===== config.mk =====
export PLATFORM = asap7
export DESIGN_NAME = input_debouncer
export DESIGN_NICKNAME = d
export VERILOG_FILES = /design/src/rtl/input_debouncer.sv
export SDC_FILE = /design/constraint.sdc
export NUM_CORES = 1
export LEC_CHECK = 0
export ABC_CLOCK_PERIOD_IN_PS = 490
export BUFFER_PORTS_ARGS = -buffer_cell BUFx2_ASAP7_75t_R
export CAP_MARGIN = 20
export CELL_PAD_IN_SITES_DETAIL_PLACEMENT = 1
export CELL_PAD_IN_SITES_GLOBAL_PLACEMENT = 1
export CORE_MARGIN = 1
export CORE_UTILIZATION = 25
export CORNER = WC
export CTS_CLUSTER_DIAMETER = 15
export DETAILED_ROUTE_END_ITERATION = 8
export GPL_TIMING_DRIVEN = 0
export HOLD_SLACK_MARGIN = 3.0
export PLACE_DENSITY_LB_ADDON = 0.2
export SLEW_MARGIN = 10
export SYNTH_ARGS = -nofsm -noshare
export SYNTH_HDL_FRONTEND = slang
export SYNTH_SLANG_ARGS = --single-unit

===== constraint.sdc =====
# times in ps, capacitances in fF
create_clock -name clk_100mhz -period 490 [get_ports clk_100mhz]
set_input_delay 24.5 -clock clk_100mhz [delete_from_list [all_inputs] [get_ports clk_100mhz]]
set_output_delay 24.5 -clock clk_100mhz [all_outputs]
set_load 0.5 [all_outputs]

===== src/rtl/input_debouncer.sv =====
// Per-channel 2-flop sync + stability counter; clean level and strobes move STABLE_CYCLES+2 edges after an input change.
// Latency fixed by STABLE_CYCLES; no backpressure, strobes are single-cycle and must be consumed when asserted.
module input_debouncer #(
    parameter int WIDTH         = 5,
    parameter int STABLE_CYCLES = 1000000
) (
    input  logic             clk_100mhz,
    input  logic             rst,
    input  logic [WIDTH-1:0] in_raw,
    output logic [WIDTH-1:0] in_clean,
    output logic [WIDTH-1:0] in_rise,
    output logic [WIDTH-1:0] in_fall
);

    localparam int CW = (STABLE_CYCLES > 1) ? $clog2(STABLE_CYCLES) : 1;
    localparam logic [CW-1:0] CNT_MAX = CW'(STABLE_CYCLES - 1);

    typedef enum logic {
        IDLE     = 1'b0,
        SETTLING = 1'b1
    } ch_state_e;

    logic [WIDTH-1:0] sync1;
    logic [WIDTH-1:0] sync2;
    logic [CW-1:0]    cnt [WIDTH];
    ch_state_e        ch_state [WIDTH];

    // State is implied by disagreement between the synchronised input and the clean level.
    always_comb begin
        for (int i = 0; i < WIDTH; i++) begin
            ch_state[i] = (sync2[i] != in_clean[i]) ? SETTLING : IDLE;
        end
    end

    always_ff @(posedge clk_100mhz) begin
        if (rst) begin
            sync1    <= '0;
            sync2    <= '0;
            in_clean <= '0;
            in_rise  <= '0;
            in_fall  <= '0;
            for (int i = 0; i < WIDTH; i++) begin
                cnt[i] <= '0;
            end
        end else begin
            sync1 <= in_raw;
            sync2 <= sync1;
            for (int i = 0; i < WIDTH; i++) begin
                in_rise[i] <= 1'b0;
                in_fall[i] <= 1'b0;
                case (ch_state[i])
                    IDLE: cnt[i] <= '0;
                    SETTLING: begin
                        if (cnt[i] == CNT_MAX) begin
                            in_clean[i] <= sync2[i];
                            in_rise[i]  <= sync2[i];
                            in_fall[i]  <= ~sync2[i];
                            cnt[i]      <= '0;
                        end else begin
                            cnt[i] <= cnt[i] + 1'b1;
                        end
                    end
                    default: cnt[i] <= '0;
                endcase
            end
        end
    end

endmodule


; After elaboration in Yosys (flattened, before gate mapping)
; Memories as Yosys holds them, arrays and structs flattened.
; Cells that the tools add are included.
[op_classes]
add_sub_neg = 5
n_eq_ne = 10
muxes = 77
bitwise_logic = 30
n_reduce_logical = 10
[op_table]
columns = cell, count
row1 = 2-to-1 mux 20 bit, 15
row2 = "adder 20 x 1 -> 20 bit, second input constant", 5
row3 = "equality test 20 bit, second input constant", 5
row4 = 2-to-1 mux 1 bit, 62
row5 = NOT 1 bit, 15
row6 = bitwise OR 1 bit, 15
row7 = OR reduction 3 bit, 5
row8 = AND reduction 2 bit, 5
row9 = != test 1 bit, 5
[word_totals]
register_bits = 25
mem_bits_rw = 100
input_bits = 7
output_inout_bits = 15
n_memories = 1
[mem_list]
columns = memory, words, word_bits, read_ports, rd_clocked_by_memory_dff, write_ports, line
row1 = cnt, 5, 20, 5, 0, 5, 25  ; logic [CW-1:0] cnt [WIDTH];

; Logic depth before layout (Yosys ltp)
; Gate-level depths: netlist of the first run.
[logic_depth]
depth_word = 8
depth_mapped = 6

; Least setup slack after synthesis of the first run
; Ideal clock, no wire load.
[synth_path]
kind = register to register
start = mem cnt[1][0] in the netlist's numbering
end = mem cnt[1][12] in the netlist's numbering
setup_time_ps = 7.9
arrival_ps = 429.2
required_time_ps = 482.1
setup_slack_ps = 52.9
path_stages_with_launch = 6
period_less_slack_ps = 437.1
path_cell_list = DFFHQNx1 > OR5x2 > OR5x1 > OA31x2 > OA211x2 > BUFx6f
[synth_rtl]
columns = element, line
row1 = start: declaration, 25

==> metrics, run 1 <==
outcome finished clean; post-cts resize count 0; final clock skew 7.769 ps; period utilization 0.9609; RD Place Congestion between 0.5 and 0.6; synthesized area 85.13 um2; Worst setup EP type register; CTS H-tree lvls 4; Yosys cell types 30; setup bufs post-CTS 0; max-slew violations 0; Pleak roughly 1200 nW; Die Ht between 20 and 25 um; crit start category register; drt wl/cell roughly 2 um; CP Cell Sequence OR5x2 -> OR5x1 -> OA31x2 -> OA211x2 -> BUFx6f; most frequent cells in the layout 125 x DFFHQNx1, 71 x BUFx2, 59 x INVx1; Critical Path Max Stage Delay around 110 ps; Synth area leaders DFFHQNx1 43%, AND3x1 5.5%, OR3x1 5.2%; DR vias between 5k and 6k; Ports 22; Die Span X between 20 and 25 um; TritonCTS buffer count 17; syn_nets 625; switching power 110.7 uW; drt pass-1 iters 3; CP max FO 9; setup violators final 0; Max VDD drop around 1.6 mV; switch share 0.2134; Root Buffer Master BUFx4; Final Hold Fails 0; nets@finish between 600 and 700; Clock power frac 0.518; CP Data Arrival Time around 590 ps; RSZ-0062 raised after global routing no; most common cell after layout, fill and taps aside DFFHQNx1; Warnings, synthesis 1; worst slack, placed 24.11 ps; setup TNS after final layout 0 ps; Vias/cell ~6.7; PD cells approximately 5300 mW/mm2; largest net degree at the start of global routing 17; Worst EP required around 610 ps; Tightest Hold Check Type in2reg; total die area between 400 and 500 um2; actual slew at the worst max-slew pin around 130 ps; M3 WL post-DR 790 um; Synth top area share 0.4282; clock sink total roughly 130; DRC violations left 0; Post-Route WL about 1600 um; hold buffers post-CTS 17; WS Path Type reg2reg; Core Box Area approximately 340 um2; M4 wire len around 64 um; Worst-Skew Late Latency about 130 ps; Top Layer Used M5; vias in the first global route roughly 5.5k; Final HPWL DP roughly 1200 um; first-pass GRT wire length between 2000 and 3000 um; diodes inserted 0; crit-path leading delay family simple AND/OR/NAND/NOR gates; Logic pwr share 0.019; Synth Area per Inst 0.1378 um2; Tmin final 470.8 ps; achievable clock frequency 2124 MHz; post-synthesis cell count roughly 620; FF+latch area between 30 and 40 um2; cell row count between 60 and 70; Detail Route Antenna Nets 0; GRT overflow 0; CTS tree done; Fillers approximately 1.7k; slew margin rel. 0.5951; area of the multi-input gates between 40 and 50 um2; crit path max-delay cell type DFFHQNx1; P_int between 400 and 500 uW; wl on M2 between 700 and 800 um; clk buf depth 2; Final WS setup 19.17 ps; Max Cap Viol 0; Starting Density 0.2518; register share of total power 0.464; register area share after synthesis 0.4282; Synth-to-Final Area Change 14.71%; fraction of layout cells with a size suffix above 1 0.3121; drt first-iter violations about 120; Clock transition at path regs approximately 24 ps; CP bufs+invs 1; #FFs+latches synth between 100 and 150; IO buf count 21; largest area contributor in the netlist DFFHQNx1; Total GRT Usage 0.04912
## worst reg2reg max path, delay by kind of cell (launching register included)
kind | cells | stage delay [ps]
buf+inv | 1 | 27
flops | 1 | 107
simple gates | 2 | 203
compound gates | 2 | 127
## sequential cells by signal (all words and copies together) (netlist names)
signal	cells
in_fall	5
sync1	5
in_rise	5
in_clean	5
sync2	5
cnt	100
## cell usage after synthesis
cell,count
AND3x1,54
AND2x2,22
OR2x2,17
AO21x1,5
BUFx5,1
BUFx2,27
OR5x2,3
AOI21x1,1
OR5x1,15
NAND2x1,37
NOR2x1,20
OR3x1,51
AND5x1,2
AOI211x1,3
OAI21x1,31
OA31x2,6
OA21x2,3
AND4x1,29
AO31x2,10
XOR2x2,11
OR4x1,32
XNOR2x2,11
OA211x2,18
OR2x4,1
BUFx3,4
NAND3x1,1
INVx1,59
BUFx6f,8
DFFHQNx1,125
NOR3x1,11
## layer usage
layer,track usage,vias up
M1,-,2301
M2,0.1115,3071
M3,0.09779,126
M4,0.01614,25
M5,0.01388,0
M6,0,0
M7,0,-
## power by group through the flow
stage | logic (mW) | clock network [mW] | registers, mW
2_1_floorplan | 0.00576 | 0 | 0.248
5_1_grt | 0.0104 | 0.282 | 0.240
6_report | 0.00967 | 0.268 | 0.241
3_5_place_dp | 0.00767 | 0 | 0.249
4_1_cts | 0.00947 | 0.274 | 0.241
3_3_place_gp | 0.00764 | 0 | 0.249
## cell families after synthesis
logic type | share of synthesized area
simple gates | 0.3316
buf+inv | 0.07262
xor+xnor | 0.04145
flops | 0.4282
compound gates | 0.1262
## per-stage QoR
step | hold slack [ps] | area [um2] | std cells | power [mW] | utilization
floorplan | 34.13 | 85.13 | 618 | 0.2542 | -
global placement | 60.59 | 90.63 | 775 | 0.2562 | 0.2681
detailed placement | 60.57 | 90.63 | 775 | 0.2563 | 0.2681
CTS | 3.040 | 97.37 | 824 | 0.5237 | 0.2880
global route | 5.500 | 97.66 | 828 | 0.5328 | 0.2889
finish | 8.086 | 97.66 | 828 | 0.5187 | 0.2889
## final timing paths
path	end	startpoint	cells past startpoint	slack [ps]
hold / removal	cnt[2][5]$_SDFF_PN0_	rst	5	8
hold reg to reg	sync2[0]$_SDFF_PP0_	sync1[0]$_SDFF_PP0_	1	68
setup / recovery	cnt[1][16]$_SDFF_PN0_	cnt[1][0]$_SDFF_PN0_	5	19
setup reg to reg	cnt[1][16]$_SDFF_PN0_	cnt[1][0]$_SDFF_PN0_	5	19
## area by class of cell
class,count,area share
Multi-Input combinational cell,394,0.4352
Sequential cell,125,0.3732
Clock buffer,22,0.04703
Tap cell,136,0.04061
Buffer,40,0.03688
Timing Repair Buffer,42,0.03135
Inverter,59,0.02643
Clock inverter,10,0.009256
No activity file was read; power rests on OpenSTA's default activity.
==> inputs of run 2 (changes only) <==
--- a/config.mk
+++ b/config.mk
@@ -5,13 +5,14 @@
 export SDC_FILE = /design/constraint.sdc
 export NUM_CORES = 1
 export LEC_CHECK = 0
+export ABC_AREA = 1
 export ABC_CLOCK_PERIOD_IN_PS = 490
 export BUFFER_PORTS_ARGS = -buffer_cell BUFx2_ASAP7_75t_R
 export CAP_MARGIN = 20
 export CELL_PAD_IN_SITES_DETAIL_PLACEMENT = 1
 export CELL_PAD_IN_SITES_GLOBAL_PLACEMENT = 1
 export CORE_MARGIN = 1
-export CORE_UTILIZATION = 25
+export CORE_UTILIZATION = 35
 export CORNER = WC
 export CTS_CLUSTER_DIAMETER = 15
 export DETAILED_ROUTE_END_ITERATION = 8
==> run 2 against run 1 <==
  * Clock skew rose by 1.2 ps
  * Final area rose by 9.6%
  * Flip-flop and latch count did not move
  * Clock-buffer cell count rose by 3
  * First-iteration DRC count fell by 1.7%
  * Utilization rose by 11 points
  * Worst hold slack improved by 1.3 ps
  * Sequential share of layout area fell by 3.3 points
  * Area after synthesis rose by 11%
  * Synthesized cell count rose by 19%
  * Non-clock buffer count fell by 33
  * Largest power group unchanged
==> metrics, run 2 <==
outcome finished clean (unchanged); IO buf count 20 (was 21); CTS tree done (unchanged); Worst EP required 585 ps (was 608 ps); first-pass GRT wire length 2644 um (was 2625 um); Synth top cells by count 125 x DFFHQNx1, 121 x NOR2x1, 119 x NAND2x1 (was 125 x DFFHQNx1, 59 x INVx1, 54 x AND3x1); register area share after synthesis 0.3867 (was 0.4282); #FFs+latches synth 125 (unchanged); Logic pwr share 0.020 (was 0.019); setup bufs post-CTS 0 (unchanged); Post-Route WL 1555 um (was 1609 um); post-synthesis cell count 737 (was 618); CP Data Arrival Time 525 ps (was 589 ps); Starting Density 0.3556 (was 0.2518); post-cts resize count 0 (unchanged); worst slack, placed 59.89 ps (was 24.11 ps); drt wl/cell 1.674 um (was 1.943 um); largest area contributor in the netlist DFFHQNx1 (unchanged); diodes inserted 0 (unchanged); top-count cell post-synth DFFHQNx1 (unchanged); Total GRT Usage 0.05870 (was 0.04912); most frequent cells in the layout 125 x DFFHQNx1, 121 x NOR2x1, 119 x NAND2x1 (was 125 x DFFHQNx1, 71 x BUFx2, 59 x INVx1); Worst Reg-to-Reg Cells 7 (was 5); Synth Area per Inst 0.1279 um2 (was 0.1378 um2); xor and xnor area share after synthesis 0.04439 (was 0.04145); Hold Path Stages 5 (unchanged); Final HPWL DP 1149 um (was 1151 um); Tightest Hold Check Type in2reg (unchanged); Pleak 1274 nW (was 1245 nW); Worst-Skew Late Latency 125 ps (was 126 ps); post-synthesis simple-gate area fraction 0.4410 (was 0.3316); switch share 0.1997 (was 0.2134); final clock skew 8.983 ps (was 7.769 ps); Die Span X 18.41 um (was 20.45 um); syn_nets 744 (was 625); achievable clock frequency 2324 MHz (was 2124 MHz); setup violators final 0 (unchanged); DR vias 5688 (was 5523); nets@finish 803 (was 686); slew margin rel. 0.5260 (was 0.5951); period utilization 0.8781 (was 0.9609); RSZ-0062 raised after global routing no (unchanged); largest family of logic cells by synthesized area simple AND/OR/NAND/NOR gates (unchanged); Max Cap Viol 0 (unchanged); CTS H-tree lvls 4 (unchanged); Final Hold Fails 0 (unchanged); drt first-iter violations 113 (was 115); fraction of layout cells with a size suffix above 1 0.2299 (was 0.3121); vias in the first global route 5830 (was 5470); actual slew at the worst max-slew pin 151.7 ps (was 129.6 ps); synthesized area 94.26 um2 (was 85.13 um2); Tmin final 430.3 ps (was 470.8 ps); Clock transition at path regs 24 ps (about the same); adder-cell share of the synthesized area 0 (unchanged); total power 555.9 uW (was 518.7 uW); Core Box Area 265.1 um2 (was 338.1 um2); switching power 111.0 uW (was 110.7 uW); Detail Route Antenna Nets 0 (unchanged); setup TNS after final layout 0 ps (unchanged); drt pass-1 iters 4 (was 3); clk buf depth 2 (unchanged); Synth async-reset ratio 0 (unchanged); P_int 443.6 uW (was 406.8 uW); Warnings, synthesis 1 (unchanged); GRT overflow 0 (unchanged); post-synthesis compound-gate area fraction 0.07239 (was 0.1262); Placed Cells 877 (was 775); Largest Register cnt (unchanged); Synth top area share 0.3867 (was 0.4282); Worst setup EP type register (unchanged); CP max FO 10 (was 9); RD Place Congestion 0.5397 (was 0.5359); Fillers 1576 (was 1737); max reg flops 100 (unchanged); cell row count 60 (was 68); Synth area leaders DFFHQNx1 39%, NOR2x1 11%, NAND2x1 11% (was DFFHQNx1 43%, AND3x1 5.5%, OR3x1 5.2%); Top FF cell, synth DFFHQNx1 (unchanged); total die area 338.9 um2 (was 418.3 um2); most common cell after layout, fill and taps aside DFFHQNx1 (unchanged); max-slew violations 0 (unchanged); clock sink total 125 (unchanged); DRC violations left 0 (unchanged); Max VDD drop 2.100 mV (was 1.638 mV); crit start category register (unchanged); Yosys cell types 29 (was 30); Final WS setup 59.73 ps (was 19.17 ps); Synth-to-Final Area Change 13.53% (was 14.71%); WS Path Type reg2reg (unchanged); TritonCTS buffer count 17 (unchanged); Ports 22 (unchanged); Clock power frac 0.548 (was 0.518); final non-filler cell total 929 (was 828); Root Buffer Master BUFx4 (unchanged); PD cells 5194 mW/mm2 (was 5312 mW/mm2); Vias/cell 6.123 (was 6.670); largest net degree at the start of global routing 17 (unchanged); register share of total power 0.433 (was 0.464); hold slack 9.421 ps (was 8.086 ps); Die Ht 18.41 um (was 20.45 um)
run 2: cell types whose count changed in the layout (fill, tap and decap cells not counted), sizes merged, moves of 24 or more:
cell and delta:
AND2 +25, AND4 -24, AOI21 +28, BUF -30, INV +32, NAND2 +83, NAND3 +26, NOR2 +107
OR3 -46, OR4 -28
run 2: worst paths after layout:
check	startpoint	end	slack (ps)
setup / recovery	cnt[0][10]$_SDFF_PN0_	cnt[0][19]$_SDFF_PN0_	60
hold / removal	in_raw[1]	sync1[1]$_SDFF_PP0_	9
setup reg to reg	cnt[0][10]$_SDFF_PN0_	cnt[0][19]$_SDFF_PN0_	60
hold reg to reg	sync1[2]$_SDFF_PP0_	sync2[2]$_SDFF_PP0_	67
run 2: timing repair:
action | 4_1_cts | 5_1_grt
setup endpoints to repair | 0 | 0
hold buffers | 18 | 2
endpoints found under the hold margin | 16 | 2
run 2: power by group through the flow:
stage / registers (mW) / logic (mW) / clock network [mW]
finish: 0.241 / 0.0109 / 0.304
global route: 0.240 / 0.0116 / 0.317
detailed placement: 0.249 / 0.00884 / 0
CTS: 0.241 / 0.0109 / 0.309
floorplan: 0.248 / 0.00706 / 0
global placement: 0.249 / 0.00879 / 0
run 2: cell families after synthesis:
group,Yosys count
and+or+nand+nor,421
AOI/OAI and AO/OA,62
xor gates and xnor gates,26
DFF,125
buffers and inverters,103
run 2: layer usage:
| metal | up-vias | routed length [um] | share of wire | GRT usage |
|---|---|---|---|---|
| M1 | 2428 | - | - | - |
| M5 | 0 | 23 | 0.015 | 0.01190 |
| M2 | 3145 | 722 | 0.46 | 0.1370 |
| M4 | 26 | 51 | 0.033 | 0.02030 |
| M7 | - | 0 | 0 | 0 |
| M3 | 89 | 758 | 0.49 | 0.1175 |
| M6 | 0 | 0 | 0 | 0 |
run 2: cell type report:
| type | count | area [um2] | area share |
|---|---|---|---|
| multi-input cells | 509 | 52.58 | 0.4913 |
| clock inverters | 7 | 0.6415 | 0.005995 |
| inverters | 94 | 4.228 | 0.03951 |
| plain buffers | 9 | 1.006 | 0.009401 |
| repair buffers | 40 | 2.916 | 0.02725 |
| well taps | 120 | 3.499 | 0.03270 |
| flip-flops and latches | 125 | 36.45 | 0.3406 |
| clock buffers | 25 | 5.701 | 0.05327 |
run 2: worst max-delay path: stages (launching register included):
cell and delay, ps:
DFFHQNx1 109, NAND2x1 38, NOR2x1 23, NAND2x1 24
NOR2x1 32, AOI21x1 81, INVx4 60, AOI21x1 31
run 2: per-stage QoR:
step / utilization / cell area [um2]
global placement: 0.3743 / 99.22
finish: 0.4037 / 107.0
floorplan: - / 94.26
detailed placement: 0.3743 / 99.22
global route: 0.4037 / 107.0
CTS: 0.4032 / 106.9
==> inputs of run 3 (changes only) <==
--- a/config.mk
+++ b/config.mk
@@ -9,8 +9,6 @@
 export ABC_CLOCK_PERIOD_IN_PS = 490
 export BUFFER_PORTS_ARGS = -buffer_cell BUFx2_ASAP7_75t_R
 export CAP_MARGIN = 20
-export CELL_PAD_IN_SITES_DETAIL_PLACEMENT = 1
-export CELL_PAD_IN_SITES_GLOBAL_PLACEMENT = 1
 export CORE_MARGIN = 1
 export CORE_UTILIZATION = 35
 export CORNER = WC
==> run 3 against run 2 <==
  * Register-to-register slack improved by 7 ps
  * Largest power group unchanged
  * Combinational power fell by 5%
  * Clock skew decreased by 0.53 ps
  * Critical endpoint is now cnt[0][14]$_SDFF_PN0_
==> metrics, run 3 (synthesis gave the netlist of run 2 again) <==
CP endpoint cnt[0][14]$_SDFF_PN0_ (was cnt[0][19]$_SDFF_PN0_); Total GRT Usage 0.05392 (was 0.05870); max-slew violations 0 (unchanged); drt pass-1 iters 4 (unchanged); vias in the first global route 5561 (was 5830); Starting Density 0.3556 (unchanged); TritonCTS buffer count 17 (unchanged); Tmin final 422.9 ps (was 430.3 ps); largest net degree at the start of global routing 17 (unchanged); DRC violations left 0 (unchanged); setup TNS after final layout 0 ps (unchanged); CTS tree done (unchanged); drt first-iter violations 92 (was 113); switching power 116.6 uW (was 111.0 uW); Synth-to-Final Area Change 13.89% (was 13.53%); Die Ht 18.41 um (unchanged); P_int 460.8 uW (was 443.6 uW); worst r2r src cnt[0][15]$_SDFF_PN0_ (was cnt[0][10]$_SDFF_PN0_); Worst Setup SP cnt[0][15]$_SDFF_PN0_ (was cnt[0][10]$_SDFF_PN0_); Worst setup EP type register (unchanged); post-cts resize count 0 (unchanged); clk buf depth 2 (unchanged); Final HPWL DP 1058 um (was 1149 um); Worst Reg-to-Reg Cells 7 (unchanged); Tightest Hold Check Type in2reg (unchanged); PD cells 5390 mW/mm2 (was 5194 mW/mm2); most common cell after layout, fill and taps aside DFFHQNx1 (unchanged); most frequent cells in the layout 125 x DFFHQNx1, 121 x NOR2x1, 119 x NAND2x1 (unchanged); Max VDD drop 2.055 mV (was 2.100 mV); actual slew at the worst max-slew pin 150.9 ps (was 151.7 ps); Worst EP required 586 ps (was 585 ps); reg-to-reg critical path endpoint cnt[0][14]$_SDFF_PN0_ (was cnt[0][19]$_SDFF_PN0_); CP max FO 10 (unchanged); first-pass GRT wire length 2461 um (was 2644 um); RD Place Congestion 0.5511 (was 0.5397); Worst-Skew Late Latency 124 ps (was 125 ps); Post-Route WL 1410 um (was 1555 um); R2R setup slack 67 ps (was 60 ps); Clock power frac 0.566 (was 0.548); achievable clock frequency 2365 MHz (was 2324 MHz); diodes inserted 0 (unchanged); clock sink total 125 (unchanged); IO buf count 20 (unchanged); crit start category register (unchanged); setup violators final 0 (unchanged); fraction of layout cells with a size suffix above 1 0.2270 (was 0.2299); cell row count 60 (unchanged); total die area 338.9 um2 (unchanged); WS Path Type reg2reg (unchanged); slew margin rel. 0.5285 (was 0.5260); Logic pwr share 0.018 (was 0.020); nets@finish 800 (was 803); Die Span X 18.41 um (unchanged); Core Box Area 265.1 um2 (unchanged); DR vias 5486 (was 5688); RSZ-0062 raised after global routing no (unchanged); Detail Route Antenna Nets 0 (unchanged); Clock transition at path regs 24 ps (about the same); hold slack 0.8533 ps (was 9.421 ps); Ports 22 (unchanged); max reg flops 100 (unchanged); Vias/cell 5.924 (was 6.123); GRT overflow 0 (unchanged); register share of total power 0.416 (was 0.433); Pleak 1285 nW (was 1274 nW); switch share 0.2014 (was 0.1997); Final Hold Fails 0 (unchanged); CP Data Arrival Time 519 ps (was 525 ps); Largest Register cnt (unchanged); outcome finished clean (unchanged); CTS H-tree lvls 4 (unchanged); Root Buffer Master BUFx4 (unchanged); final clock skew 8.450 ps (was 8.983 ps); period utilization 0.8630 (was 0.8781); drt wl/cell 1.523 um (was 1.674 um); Max Cap Viol 0 (unchanged)
==> run 3: changes by cell type in the layout (fill, tap and decap cells not counted) <==
cell and change:
BUFx10 -5, BUFx2 -3, BUFx24 +3, INVx3 -1, INVx5 +1, INVx6 +2
==> run 3: worst min-delay path by stage <==
stage | from | endpoint | slack [ps] | cells past startpoint
6_report | rst | sync2[4]$_SDFF_PP0_ | 0.9 | 4
5_1_grt | rst | sync2[1]$_SDFF_PP0_ | 4 | 4
4_1_cts | rst | sync2[4]$_SDFF_PP0_ | 4 | 4
3_5_place_dp | in_raw[1] | sync1[1]$_SDFF_PP0_ | 62 | 2
3_3_place_gp | in_raw[4] | sync1[4]$_SDFF_PP0_ | 62 | 2
2_1_floorplan | in_raw[0] | sync1[0]$_SDFF_PP0_ | 35 | 1
==> run 3: layer usage <==
metal | up-vias | GRT usage | routed length [um]
M7 | - | 0 | 0
M5 | 0 | 0.01720 | 30
M2 | 2933 | 0.1264 | 643
M3 | 104 | 0.1053 | 684
M6 | 0 | 0 | 0
M4 | 27 | 0.01506 | 52
M1 | 2422 | - | -
==> run 3: area by class of cell <==
type	count	area (um2)
Timing Repair Buffer	37	2.697
Multi-Input combinational cell	509	52.58
Tap cell	120	3.499
Inverter	94	4.228
Sequential cell	125	36.45
Buffer	9	1.006
Clock inverter	9	0.9040
Clock buffer	23	5.992
Fill cell	1239	157.7
==> run 3: power groups by stage <==
stage	clock [mW]	combinational, mW	sequential, mW
global route	0.341	0.0110	0.240
detailed placement	0	0.00871	0.249
CTS	0.333	0.0106	0.241
global placement	0	0.00869	0.249
floorplan	0	0.00706	0.248
finish	0.328	0.0104	0.241
==> run 3: repair_timing <==
item / 4_1_cts / 5_1_grt
hold buffers: 17 / 0
endpoints found under the hold margin: 18 / 0
setup buffers: 0 / 0
==> run 3: worst max-delay path: stages, from the launching register on <==
cell and delay, ps:
DFFHQNx1 100, INVx2 34, NOR2x1 25, NAND3x1 27
NOR2x1 37, AOI21x1 81, INVx4 59, AOI21x1 30
==> run 3: stage by stage <==
stage	cells	instance area, um2	utilization	setup slack [ps]	total power [mW]
floorplan	737	94.26	-	107.2	0.2555
global placement	877	99.22	0.3743	72.73	0.2573
detailed placement	877	99.22	0.3743	69.20	0.2573
CTS	926	107.4	0.4050	63.15	0.5842
global route	926	107.4	0.4050	41.31	0.5928
finish	926	107.4	0.4050	67.12	0.5787
